## src/rtl/pkt_mem_ctrl.sv

```systemverilog
// Packet buffer controller: writes one framed packet into a 2^AWIDTH-word RAM,
// captures its length, then sequences the readout under a ready handshake.
module pkt_mem_ctrl #(
   parameter int unsigned AWIDTH = 4
) (
   input  logic              clk_i,
   input  logic              srst_i,
   input  logic              val_i,
   input  logic              sop_i,
   input  logic              eop_i,
   input  logic              clr_i,
   input  logic              rd_ready_i,
   output logic              wren_o,
   output logic [AWIDTH-1:0] wraddr_o,
   output logic              rden_o,
   output logic [AWIDTH-1:0] rdaddr_o,
   output logic              rd_last_o,
   output logic              busy_o,
   output logic [AWIDTH:0]   pkt_len_o,
   output logic              ovf_o,
   output logic              err_o
);

   localparam logic [AWIDTH:0] DEPTH_C = {1'b1, {AWIDTH{1'b0}}};

   typedef enum logic [1:0] {
      IDLE  = 2'd0,
      WRITE = 2'd1,
      DROP  = 2'd2,
      READ  = 2'd3
   } state_e;

   state_e              state_q, state_d;
   logic [AWIDTH:0]     cnt_q, cnt_d;
   logic [AWIDTH-1:0]   rdaddr_q, rdaddr_d;
   logic [AWIDTH:0]     pkt_len_q, pkt_len_d;
   logic                busy_q;
   logic                ovf_q, ovf_d;
   logic                err_q, err_d;
   logic                restart;
   logic [AWIDTH:0]     len_m1;

   assign len_m1 = pkt_len_q - 1'b1;

   // A SOP inside a packet restarts at address 0 in the same cycle, so the
   // registered count is overridden for that one word.
   assign restart  = (state_q == WRITE) && val_i && sop_i && !clr_i;
   assign wraddr_o = restart ? '0 : cnt_q[AWIDTH-1:0];

   always_comb begin
      state_d   = state_q;
      cnt_d     = cnt_q;
      rdaddr_d  = rdaddr_q;
      pkt_len_d = pkt_len_q;
      ovf_d     = 1'b0;
      err_d     = 1'b0;
      wren_o    = 1'b0;
      rden_o    = 1'b0;
      rd_last_o = 1'b0;

      if (clr_i) begin
         state_d  = IDLE;
         cnt_d    = '0;
         rdaddr_d = '0;
      end else begin
         case (state_q)
            IDLE: begin
               if (val_i && sop_i) begin
                  wren_o = 1'b1;
                  cnt_d  = {{AWIDTH{1'b0}}, 1'b1};
                  if (eop_i) begin
                     pkt_len_d = {{AWIDTH{1'b0}}, 1'b1};
                     state_d   = READ;
                  end else begin
                     state_d = WRITE;
                  end
               end
            end
            WRITE: begin
               if (val_i) begin
                  if (sop_i) begin
                     err_d  = 1'b1;
                     wren_o = 1'b1;
                     cnt_d  = {{AWIDTH{1'b0}}, 1'b1};
                  end else if (cnt_q == DEPTH_C) begin
                     ovf_d = 1'b1;
                     if (eop_i) begin
                        state_d = IDLE;
                        cnt_d   = '0;
                     end else begin
                        state_d = DROP;
                     end
                  end else begin
                     wren_o = 1'b1;
                     cnt_d  = cnt_q + 1'b1;
                     if (eop_i) begin
                        pkt_len_d = cnt_q + 1'b1;
                        state_d   = READ;
                     end
                  end
               end
            end
            DROP: begin
               if (val_i && eop_i) begin
                  state_d = IDLE;
                  cnt_d   = '0;
               end
            end
            READ: begin
               rden_o    = rd_ready_i;
               rd_last_o = (rdaddr_q == len_m1[AWIDTH-1:0]);
               if (rd_ready_i) begin
                  if (rd_last_o) begin
                     rdaddr_d = '0;
                     cnt_d    = '0;
                     state_d  = IDLE;
                  end else begin
                     rdaddr_d = rdaddr_q + 1'b1;
                  end
               end
            end
            default: state_d = IDLE;
         endcase
      end
   end

   always_ff @(posedge clk_i) begin
      if (srst_i) begin
         state_q   <= IDLE;
         cnt_q     <= '0;
         rdaddr_q  <= '0;
         pkt_len_q <= '0;
         busy_q    <= 1'b0;
         ovf_q     <= 1'b0;
         err_q     <= 1'b0;
      end else begin
         state_q   <= state_d;
         cnt_q     <= cnt_d;
         rdaddr_q  <= rdaddr_d;
         pkt_len_q <= pkt_len_d;
         busy_q    <= (state_d == READ);
         ovf_q     <= ovf_d;
         err_q     <= err_d;
      end
   end

   assign rdaddr_o  = rdaddr_q;
   assign busy_o    = busy_q;
   assign pkt_len_o = pkt_len_q;
   assign ovf_o     = ovf_q;
   assign err_o     = err_q;

endmodule

```

## config.mk

```make
export PLATFORM = ihp-sg13g2
export DESIGN_NAME = pkt_mem_ctrl
export DESIGN_NICKNAME = d
export VERILOG_FILES = /design/src/rtl/pkt_mem_ctrl.sv
export SDC_FILE = /design/constraint.sdc
export NUM_CORES = 1
export LEC_CHECK = 0
export ABC_AREA = 1
export BUFFER_PORTS_ARGS = -buffer_cell sg13g2_buf_2
export CORE_AREA = 20 20 96 99
export DETAILED_ROUTE_END_ITERATION = 8
export DIE_AREA = 0 0 116 119
export PLACE_DENSITY = 0.71
export SETUP_SLACK_MARGIN = 0.05
export SLEW_MARGIN = 20
export SYNTH_ARGS = -nofsm -noshare
export SYNTH_HDL_FRONTEND = slang
export SYNTH_SLANG_ARGS = --single-unit
export TNS_END_PERCENT = 50
```

## constraint.sdc

```tcl
create_clock -name clk_i -period 2.5 [get_ports clk_i]
set_input_delay 0.125 -clock clk_i [delete_from_list [all_inputs] [get_ports clk_i]]
set_output_delay 0.125 -clock clk_i [all_outputs]
set_load 0.02 [all_outputs]
```

* After elaboration in Yosys (flattened, before gate mapping) *
Cells that the tools add are included.

storage, ports and cells
  flip-flop bits (word level) = 19
  word-level logic and storage cells = 85
  output and inout bits = 19
  bits in read-only memories = 0
  latch bits = 0
  bits in writable memories = 0
  memories = 0

operators by class
  reduce and logical (&&, ||, !) cells = 14
  add/subtract/negate cells = 3
  divide/modulo/power cells = 0
  $lt $le $gt $ge = 0
  equal/unequal tests = 16
  multipliers = 0
  bitwise logic cells = 3
  mux-type cells = 42
  shift operators = 0

operator list
  kind                 number
  $mux 5               14
  $mux 2               11
  $pmux 5 s4           1
  $ne 2x2->1 const B   9
  $mux 1               11
  $pmux 5 s2           1
  $mux 4               2
  $pmux 2 s4           1
  $reduce_and 8->1     1
  $eq 2x2->1 const B   3
  $reduce_and 6->1     1
  $add 5x1->5 const B  1
  $eq 5x5->1 const B   1
  $logic_and 1x1->1    5
  $reduce_or 5->1      1
  $add 4x1->4 const B  1
  $eq 4x4->1           1
  $ne 4x4->1 const B   1
  $reduce_or 4->1      1
  $sub 4x1->4 const B  1
  $not 1->1            3
  $eq 2x1->1 const B   1
  $logic_not 2->1      1
  $pmux 1 s2           1
  4 further kinds      4

* Depth between registers and ports, before layout *
Gate-level depths: netlist (run 1).

  depth after elaboration = 7
  mapped depth = 11
  depth with buffers taken out = 11

* Worst setup path after synthesis (run 1) *
No wires, ideal clock.

  path type = register -> register
  start = register pkt_len_q[1] (netlist: pkt_len_o[1])
  end = register cnt_q[0]
  stages on the path, launching flop included = 12
  library setup time = 0.119 ns
  data arrival time = 1.007 ns
  path slack = 1.374 ns
  data required time = 2.381 ns
  path through = dfrbpq_1 > nor2_2 > nand2_2 > nand2_1 > nand2_2 > nor2_2 > nand3_1 > nand2_2 > nand3_1 > nand2_1 > nand2_1 > nor2b_2

on the way
  longest elaborated chain between the ends = 4

ends and longest elaborated chain
  what                        RTL line  RTL
  start: declaration          36        logic [AWIDTH:0] pkt_len_q, pkt_len_d;
  start signal: assignment    140       pkt_len_q <= pkt_len_d;
  $sub 4x1->4                 43        assign len_m1 = pkt_len_q - 1'b1;
  $eq 4x4->1                  111       rd_last_o = (rdaddr_q == len_m1[AWIDTH-1:0]);
  $ne 2x2->1 (no line)        -
  $reduce_and 6->1 (no line)  -
  end signal: assignment      138       cnt_q <= cnt_d;
  end: declaration            34        logic [AWIDTH:0] cnt_q, cnt_d;

No other way between the ends.
A chain may end at the register's enable or synchronous reset.

* Final worst setup path (run 1) *
  start = register state_q[0]
  end = output wraddr_o[2]

on the way
  longest elaborated chain between the ends = 5

ends and longest elaborated chain
  what                             RTL line  RTL
  start: declaration               33        state_e state_q, state_d;
  start signal: assignment         137       state_q <= state_d;
  $eq 2x1->1                       47        assign restart = (state_q == WRITE) && val_i && sop_i && !clr_i;
  $logic_and 1x1->1 (3 in series)  47
  $mux 4                           48        assign wraddr_o = restart ? '0 : cnt_q[AWIDTH-1:0];
  end: declaration                 14        output logic [AWIDTH-1:0] wraddr_o,

No other way between the ends.

==> results.py, run 1 <==
metrics = {
    "sta": {
        "post-route-min-period_ns": 1.32,
        "fin_crit_sh": 0.527,
        "setup_viol": 0,
        "tns_ns": 0,
        "final-hold-violation-count": 0,
        "timing.fmax_mhz": 759,
        "drv_fanout": 0,
        "skew_ns": 0.00345,
        "rsz0062_at_grt": "false",
        "drv_slew": 0,
        "tightest_slew_ns": 0.322,
        "slew_headroom": 0.871,
    },
    "critical_path": {
        "path_max_fanout": 8,
        "cp.arrival_ns": 1.19,
        "critPathRequiredTime_ns": 2.38,
        "endpoint_kind": "primary output",
        "criticalPathCategory": "reg2out",
        "max_stage_delay_ns": 0.29,
        "start_kind": "register",
        "r2r_setup_slack_ns": 1.23,
        "slowest_stage": "nor3_1",
        "cp_cell_sequence": "inv_4 > nor2_2 > inv_1 > nor3_1 > nor2_1 > buf_2",
    },
    "clock_tree": {
        "cts_sinks": 19,
        "ctsHoldBuffers": 0,
        "cts_setup_buffers": 0,
        "clockBufferDepth": 2,
        "clk_pin_slew_ns": 0.04,
        "cts_tree": "built",
        "cts_resized": 0,
        "root_buffer": "buf_4",
        "clkLatencyLatePin_ns": 0.19,
        "htree_num_levels": 2,
        "cts-buffers-inserted": 5,
    },
    "worst_hold_path": {
        "hold_path_class": "in2reg",
    },
    "synthesis": {
        "syn-cell-area_mm2": 0.00225,
        "yosys.area_share.xor_xnor": 0.0452,
        "ys_seq_elements": 19,
        "synth_compound_area_frac": 0.0927,
        "synth.area.top_cells": "dfrbpq_1 (41%), nand2_1 (10%), nor2_1 (8.4%), inv_1 (5.3%), nor3_1 (4.8%)",
        "yosysTopAreaCell": "dfrbpq_1",
        "synth-simple-area-share": 0.377,
        "synth.avg_cell_area_um2": 12.8,
        "synth_cells": 176,
        "synthMuxAreaShare": 0,
        "synth_top_area_share": 0.414,
        "synth_seq_area_share": 0.414,
        "synth_comb_area_leader": "simple AND/OR/NAND/NOR gates",
        "yosysUniqueCellTypes": 23,
        "yosysWarnings": 1,
    },
    "drt": {
        "via_per_inst": 5.13,
        "drtIter0Drc": 43,
        "drc_errors": 0,
        "wl_per_cell_um": 18.4,
        "wl_um": 4150,
        "firstDrtPassIters": 4,
        "dr_total_vias": 1154,
        "ant_nets": 0,
    },
    "flow_run": {
        "max_cap_viol_count": 0,
    },
    "cells_and_area": {
        "final_nets": 233,
        "diodes": 0,
        "drive_gt1_frac": 0.209,
        "area_growth_pct": 19.4,
        "final_cell_mix": "nand2_1 (31), nor2_1 (26), buf_2 (25), inv_1 (23)",
        "layout_commonest_cell": "nand2_1",
    },
    "placed_design": {
        "port_buffers": 25,
        "place.gp.congestion": 0.520,
        "hpwlAfterDp_um": 3380,
    },
    "global_route": {
        "antenna_found_initial": 0,
        "grt_pass1_wl_um": 6690,
        "grt_start_max_net_pins": 9,
        "grtUsageTotal": 0.0441,
        "grt-ovfl-total": 0,
        "grt_pass1_vias": 1138,
    },
    "floorplanning": {
        "die_w_um": 116,
        "core_mm2": 0.00573,
        "tap_cells": 0,
        "die-area_mm2": 0.0138,
        "die_h_um": 119,
        "ios": 26,
        "core.rowCount": 20,
        "initial_core_util": 0.392,
    },
    "pwr": {
        "vdd_ir_drop_max_v": 0.000978,
        "power.leakage_nw": 194,
        "power.density_mw_per_mm2": 241,
        "power_w": 0.000648,
    },
    "status": {
        "status": "finished clean",
    },
}
area by class of cell:
type,count,area [um^2]
Clock buffer,5,72.6
Timing Repair Buffer,26,234
Inverter,25,145
Clock inverter,1,5.44
Multi-Input combinational cell,130,1160
Tie cell,19,138
Fill cell,382,3050
Sequential cell,19,931
kinds of logic (layout without fill, tap and decap cells):
family          Yosys count  in the layout
simple gates            101            101
buf+inv                  26             57
compound gates           22             22
flops                    19             19
xor+xnor                  7              7
other cells               1             19
metrics by stage:
stage | util | setup slack, ns | cells | instance area (um^2) | hold slack [ns]
floorplan | - | 1.37 | 194 | 2380 | 0.263
detailed placement | 0.455 | 1.24 | 219 | 2610 | 0.282
CTS | 0.468 | 1.18 | 225 | 2690 | 0.144
finish | 0.468 | 1.18 | 225 | 2690 | 0.152
global route | 0.468 | 1.04 | 225 | 2690 | 0.150
global placement | 0.455 | 1.25 | 219 | 2610 | 0.281
metal layers:
layer / track usage / routed length (um)
Metal5: 0 / 0
Metal4: 0 / 21
Metal3: 0.0688 / 1840
Metal2: 0.114 / 2290
path summary, 6_finish.rpt:
kind / depth (start not counted) / start / end
setup / recovery: 6 / state_q[0] / wraddr_o[2]
hold / removal: 3 / rd_ready_i / rdaddr_o[0]
setup reg to reg: 11 / pkt_len_o[1] / cnt_q[1]
hold reg to reg: 2 / pkt_len_o[4] / pkt_len_o[4]
flip-flops by register name, indices dropped and copies added (netlist names):
name / flops
cnt_q: 5
pkt_len_o: 5
ovf_o: 1
state_q: 2
busy_o: 1
err_o: 1
rdaddr_o: 4
synth_stat cells (all sizes together):
cell type  count
a21oi         10
a22oi          2
and2           1
buf            1
dfrbpq        19
inv           25
nand2         36
nand2b         1
nand3          7
nand4          5
nor2          32
nor2b          7
nor3          12
o21ai         10
tiehi          1
xnor2          5
xor2           2
critical path: cells and delay by family, from the launching register on:
family	cells	cell delay (ns)
buffers and inverters	3	0.29
DFF	1	0.24
and+or+nand+nor	3	0.47
where the power goes:
part,total [W],switching [W],internal (W)
Clock,0.000143,0.0000679,0.0000746
Combinational,0.0000756,0.0000453,0.0000303
Sequential,0.000429,0.00000671,0.000423
Power figures use the tool's default switching activity.
==> run 2, diff against run 1 <==
- ABC_AREA: 1 -> 0
- PLACE_DENSITY: 0.71 -> 0.7
- clock period: 2.5 -> 1.23 ns (I/O delays scaled with it)
==> results.py, run 2 <==
metrics = {
    "sta": {
        "post-route-min-period_ns": 1.26,
        "drv_slew": 0,
        "skew_ns": 0.0100,
        "tightest_slew_ns": 0.297,
        "slew_headroom": 0.882,
        "whs_ns": 0.0428,
        "fin_crit_sh": 1.02,
        "setup_viol": 5,
        "fin_ws_ns": -0.0267,
        "rsz0062_at_grt": "true",
        "timing.fmax_mhz": 796,
        "drv_fanout": 0,
        "final-hold-violation-count": 0,
    },
    "synthesis": {
        "synth_compound_area_frac": 0.0832,
        "synthMuxAreaShare": 0.0494,
        "syn-cell-area_mm2": 0.00220,
        "synth.avg_cell_area_um2": 15.5,
        "yosysTopAreaCell": "dfrbpq_1",
        "ys_seq_elements": 19,
        "synth.area.top_cells": "dfrbpq_1 (42%), mux2_1 (4.9%), nand2_1 (4.3%), a21oi_1 (4.1%), and2_1 (4.1%)",
        "yosysUniqueCellTypes": 27,
        "synth_comb_area_leader": "simple AND/OR/NAND/NOR gates",
        "synth_seq_area_share": 0.423,
        "synth_common_cells": "dfrbpq_1 (19), nand2_1 (13), nor2_1 (11)",
        "yosysMostFrequentCell": "dfrbpq_1",
        "synth_top_area_share": 0.423,
        "yosysWarnings": 1,
        "yosys.area_share.xor_xnor": 0.0791,
        "ys.flop_type": "dfrbpq_1",
        "synth-simple-area-share": 0.324,
        "synth_cells": 142,
    },
    "global_route": {
        "grt_pass1_vias": 1208,
        "grtUsageTotal": 0.0456,
        "grt_start_max_net_pins": 9,
        "grt_pass1_wl_um": 6980,
        "grt-ovfl-total": 0,
        "antenna_found_initial": 0,
    },
    "clock_tree": {
        "cts_sinks": 19,
        "clockBufferDepth": 2,
        "clk_pin_slew_ns": 0.05,
        "cts-buffers-inserted": 5,
        "cts_tree": "built",
        "root_buffer": "buf_4",
        "clkLatencyLatePin_ns": 0.19,
        "htree_num_levels": 2,
    },
    "critical_path": {
        "critPathTopFamily": "buffers and inverters",
        "criticalPathCategory": "reg2out",
        "cp_num_buf_inv": 3,
        "max_stage_delay_ns": 0.19,
        "endpoint_kind": "primary output",
        "path_max_fanout": 3,
        "start_kind": "register",
        "crit_top_cell": "buf_8",
        "cp_cell_sequence": "xnor2_1 > mux2_1 > a221oi_1 > buf_2 > buf_8 > and2_1 > buf_8",
        "critPathRequiredTime_ns": 1.17,
        "slowest_stage": "dfrbpq_2",
        "cp.arrival_ns": 1.20,
    },
    "drt": {
        "via_per_inst": 5.13,
        "dr_total_vias": 1103,
        "wl_um": 4290,
        "wl_per_cell_um": 20.0,
        "firstDrtPassIters": 4,
        "drtIter0Drc": 89,
        "drc_errors": 0,
        "ant_nets": 0,
    },
    "cells_and_area": {
        "drive_gt1_frac": 0.256,
        "final_cell_mix": "buf_2 (28), buf_1 (24), tiehi (19), dfrbpq_1 (13)",
        "seq_area_um2": 942,
        "n_fill_cell": 351,
        "layout_commonest_cell": "buf_2",
        "diodes": 0,
        "area_growth_pct": 30.7,
        "final_nets": 221,
        "fin_cells": 215,
        "multi_input_area_mm2": 0.00123,
    },
    "pwr": {
        "p_switching_w": 0.000204,
        "power.leakage_nw": 189,
        "power_frac_clock": 0.256,
        "combPwrFrac": 0.070,
        "vdd_ir_drop_max_v": 0.00933,
        "p_int_w": 0.00105,
        "power.density_mw_per_mm2": 434,
        "swShare": 0.163,
        "pwr-share-seq": 0.674,
    },
    "floorplanning": {
        "die-area_mm2": 0.0138,
        "ios": 26,
        "core.rowCount": 20,
        "die_h_um": 119,
        "die_w_um": 116,
        "tap_cells": 0,
        "core_mm2": 0.00573,
        "initial_core_util": 0.384,
    },
    "placed_design": {
        "placedCellCount": 204,
        "port_buffers": 25,
        "place.gp.congestion": 0.515,
        "hpwlAfterDp_um": 3440,
    },
    "flow_run": {
        "max_cap_viol_count": 0,
    },
    "status": {
        "status": "complete, but fails checks",
        "violations": "setup timing",
    },
    "worst_hold_path": {
        "hold_path_class": "in2reg",
    },
}
==> run 2: cell families after synthesis <==
logic type | after synthesis
mux | 6
xor+xnor | 12
simple gates | 78
other cells | 1
compound gates | 18
buf+inv | 8
flops | 19
==> run 2: worst paths after layout <==
path,start,end,slack (ns),cells after the start
max,pkt_len_o[3],rd_last_o,-0.03,7
min reg2reg,pkt_len_o[4],pkt_len_o[4],0.30,2
max reg2reg,pkt_len_o[3],cnt_q[3],-0.02,7
min,srst_i,pkt_len_o[1],0.04,2
==> run 2: what timing repair did <==
action / in CTS / in global routing
hold endpoints to repair: 0 / 0
pin swaps: 4 / 16
hold buffers: 0 / 0
endpoints found under the setup margin: 15 / 22
gates resized for setup: 7 / 14
setup buffers: 2 / 3
==> run 2: area by class of cell <==
type / instances / area share
clock inverters: 1 / 0.00189
clock buffers: 7 / 0.0302
repair buffers: 52 / 0.160
inverters: 3 / 0.00567
tie cells: 19 / 0.0479
flip-flops and latches: 19 / 0.327
multi-input cells: 114 / 0.427
==> run 2: power groups by stage <==
stage,sequential (W),combinational [W],clock [W]
2_1_floorplan,0.000855,0.0000556,0
3_3_place_gp,0.000853,0.0000825,0
3_5_place_dp,0.000853,0.0000823,0
4_1_cts,0.000842,0.0000849,0.000326
5_1_grt,0.000842,0.0000972,0.000350
6_report,0.000843,0.0000871,0.000320
==> run 2: stage by stage <==
step / setup WS, ns / util / area [um^2] / total power (W) / TNS, ns
after global placement: -0.000407 / 0.466 / 2670 / 0.000935 / -0.000407
after detailed placement: -0.0301 / 0.466 / 2670 / 0.000935 / -0.115
after global routing: -0.110 / 0.502 / 2880 / 0.00129 / -0.595
final: -0.0267 / 0.502 / 2880 / 0.00125 / -0.0768
after CTS: -0.0598 / 0.494 / 2830 / 0.00125 / -0.226
after floorplan: -0.0430 / - / 2340 / 0.000910 / -0.172
==> run 2: metal layers <==
layer	wire [um]	part of all wire	global-route usage
Metal5	0	0	0
Metal2	2350	0.55	0.115
Metal4	36	0.0084	0
Metal3	1910	0.44	0.0728
==> run 3, diff against run 2 <==
- CORE_AREA: 20 20 96 99 -> 18 18 94 97
- DIE_AREA: 0 0 116 119 -> 0 0 112 115
- HOLD_SLACK_MARGIN: not set -> 0.08
- RECOVER_POWER: not set -> 50
==> results.py, run 3 (synthesis gave the netlist of run 2 again) <==
metrics = {
    "global_route": {
        "busiest_layer": "Metal2",
        "grt_start_max_net_pins": 9,
        "metal4_usage": 0,
        "use_metal3": 0.0717,
        "grt_pass1_vias": 1065,
        "grtUsageTotal": 0.0476,
        "antenna_found_initial": 0,
        "grt-ovfl-total": 0,
        "grt_pass1_wl_um": 6610,
        "grtUsagemetal2": 0.127,
    },
    "pwr": {
        "p_int_w": 0.00105,
        "swShare": 0.156,
        "vdd_ir_drop_max_v": 0.00394,
        "combPwrFrac": 0.072,
        "power_frac_clock": 0.249,
        "power.density_mw_per_mm2": 432,
        "power.leakage_nw": 181,
        "p_switching_w": 0.000193,
        "pwr-share-seq": 0.680,
    },
    "worst_hold_path": {
        "hold_path_depth": 3,
        "hold_path_class": "in2reg",
    },
    "sta": {
        "setup_viol": 1,
        "fin_crit_sh": 1.00,
        "fin_ws_ns": -0.00436,
        "slew_headroom": 0.917,
        "drv_slew": 0,
        "drv_fanout": 0,
        "post-route-min-period_ns": 1.23,
        "final-hold-violation-count": 0,
        "timing.fmax_mhz": 810,
        "tightest_slew_ns": 0.207,
        "rsz0062_at_grt": "true",
        "skew_ns": 0.00631,
    },
    "critical_path": {
        "max_stage_delay_ns": 0.19,
        "slowest_stage": "dfrbpq_2",
        "cp.arrival_ns": 1.17,
        "crit_top_cell": "buf_8",
        "path_max_fanout": 3,
        "cp_num_buf_inv": 3,
        "endpoint_kind": "primary output",
        "cp_cell_sequence": "xnor2_1 > mux2_1 > a221oi_1 > buf_2 > buf_8 > and2_1 > buf_8",
        "reg2reg_depth": 7,
        "criticalPathCategory": "reg2out",
        "start_kind": "register",
        "cp.depth": 7,
        "critPathTopFamily": "buffers and inverters",
        "critPathRequiredTime_ns": 1.17,
    },
    "cells_and_area": {
        "drive_gt1_frac": 0.149,
        "area_growth_pct": 30.5,
        "final_util": 0.504,
        "layout_commonest_cell": "buf_1",
        "diodes": 0,
        "final_nets": 227,
        "final_cell_mix": "buf_1 (44), tiehi (19), nand2_1 (13), dfrbpq_1 (13), buf_2 (13)",
        "fin_cells": 221,
    },
    "floorplanning": {
        "die_h_um": 115,
        "ios": 26,
        "tap_cells": 0,
        "die_w_um": 112,
        "core.rowCount": 20,
        "initial_core_util": 0.387,
        "core_mm2": 0.00570,
        "die-area_mm2": 0.0129,
    },
    "drt": {
        "firstDrtPassIters": 4,
        "ant_nets": 0,
        "wl_per_cell_um": 19.5,
        "via_per_inst": 5.05,
        "drtIter0Drc": 39,
        "wl_um": 4300,
        "drc_errors": 0,
        "dr_total_vias": 1116,
    },
    "placed_design": {
        "place.gp.congestion": 0.462,
        "placedCellCount": 206,
        "port_buffers": 25,
        "hpwlAfterDp_um": 3460,
    },
    "clock_tree": {
        "cts-buffers-inserted": 5,
        "htree_num_levels": 2,
        "clockBufferDepth": 2,
        "cts_tree": "built",
        "clkLatencyLatePin_ns": 0.19,
        "root_buffer": "buf_4",
        "cts_sinks": 19,
        "clk_pin_slew_ns": 0.04,
    },
    "status": {
        "status": "complete, but fails checks",
        "violations": "setup timing",
    },
    "flow_run": {
        "max_cap_viol_count": 0,
    },
}
## run 3: area by class of cell
cell class / count / area [um^2]
clock inverters: 1 / 5.44
fillers: 375 / 2820
clock buffers: 7 / 87.1
inverters: 3 / 16.3
tie cells: 19 / 138
multi-input cells: 114 / 1200
repair buffers: 58 / 486
flip-flops and latches: 19 / 942
## run 3: tightest hold or removal path, delay by kind of cell
| family | cells | cell delay (ns) |
|---|---|---|
| buffers and inverters | 1 | 0.08 |
| and+or+nand+nor | 2 | 0.12 |
## run 3: path summary, 6_finish.rpt
kind | startpoint | slack (ns) | to
max | rdaddr_o[3] | -0.004 | rd_last_o
min | val_i | 0.10 | ovf_o
max reg2reg | rdaddr_o[3] | -0.004 | cnt_q[2]
min reg2reg | pkt_len_o[4] | 0.30 | pkt_len_o[4]
## run 3: routing by layer
| layer | part of all wire | vias up | routed length, um |
|---|---|---|---|
| Metal5 | 0 | - | 0 |
| Metal4 | 0.014 | 0 | 62 |
| Metal1 | - | 635 | - |
| Metal3 | 0.41 | 19 | 1760 |
| Metal2 | 0.58 | 462 | 2480 |
## run 3: timing repair
item	CTS	global route
pin swaps	3	5
setup buffers	0	6
resized for setup	2	11
cloned	0	0
hold buffers	1	0
setup endpoints to repair	13	21
hold endpoints to repair	5	0
## run 3: power groups by stage
stage	logic, W	clock network [W]	registers, W
final	0.0000889	0.000309	0.000844
after global routing	0.0000992	0.000342	0.000843
after CTS	0.0000844	0.000318	0.000843
after detailed placement	0.0000822	0	0.000853
after global placement	0.0000819	0	0.000853
after floorplan	0.0000556	0	0.000855
## run 3: metrics by stage
stage / total power [W] / setup WS, ns / TNS [ns] / cell area, um^2 / hold slack [ns]
after CTS: 0.00125 / -0.0297 / -0.137 / 2800 / 0.0935
after detailed placement: 0.000935 / 0.0120 / 0 / 2690 / 0.242
after floorplan: 0.000910 / -0.0430 / -0.172 / 2340 / 0.114
final: 0.00124 / -0.00436 / -0.00436 / 2870 / 0.103
after global routing: 0.00128 / -0.0782 / -0.456 / 2870 / 0.0967
after global placement: 0.000935 / 0.00571 / 0 / 2690 / 0.246
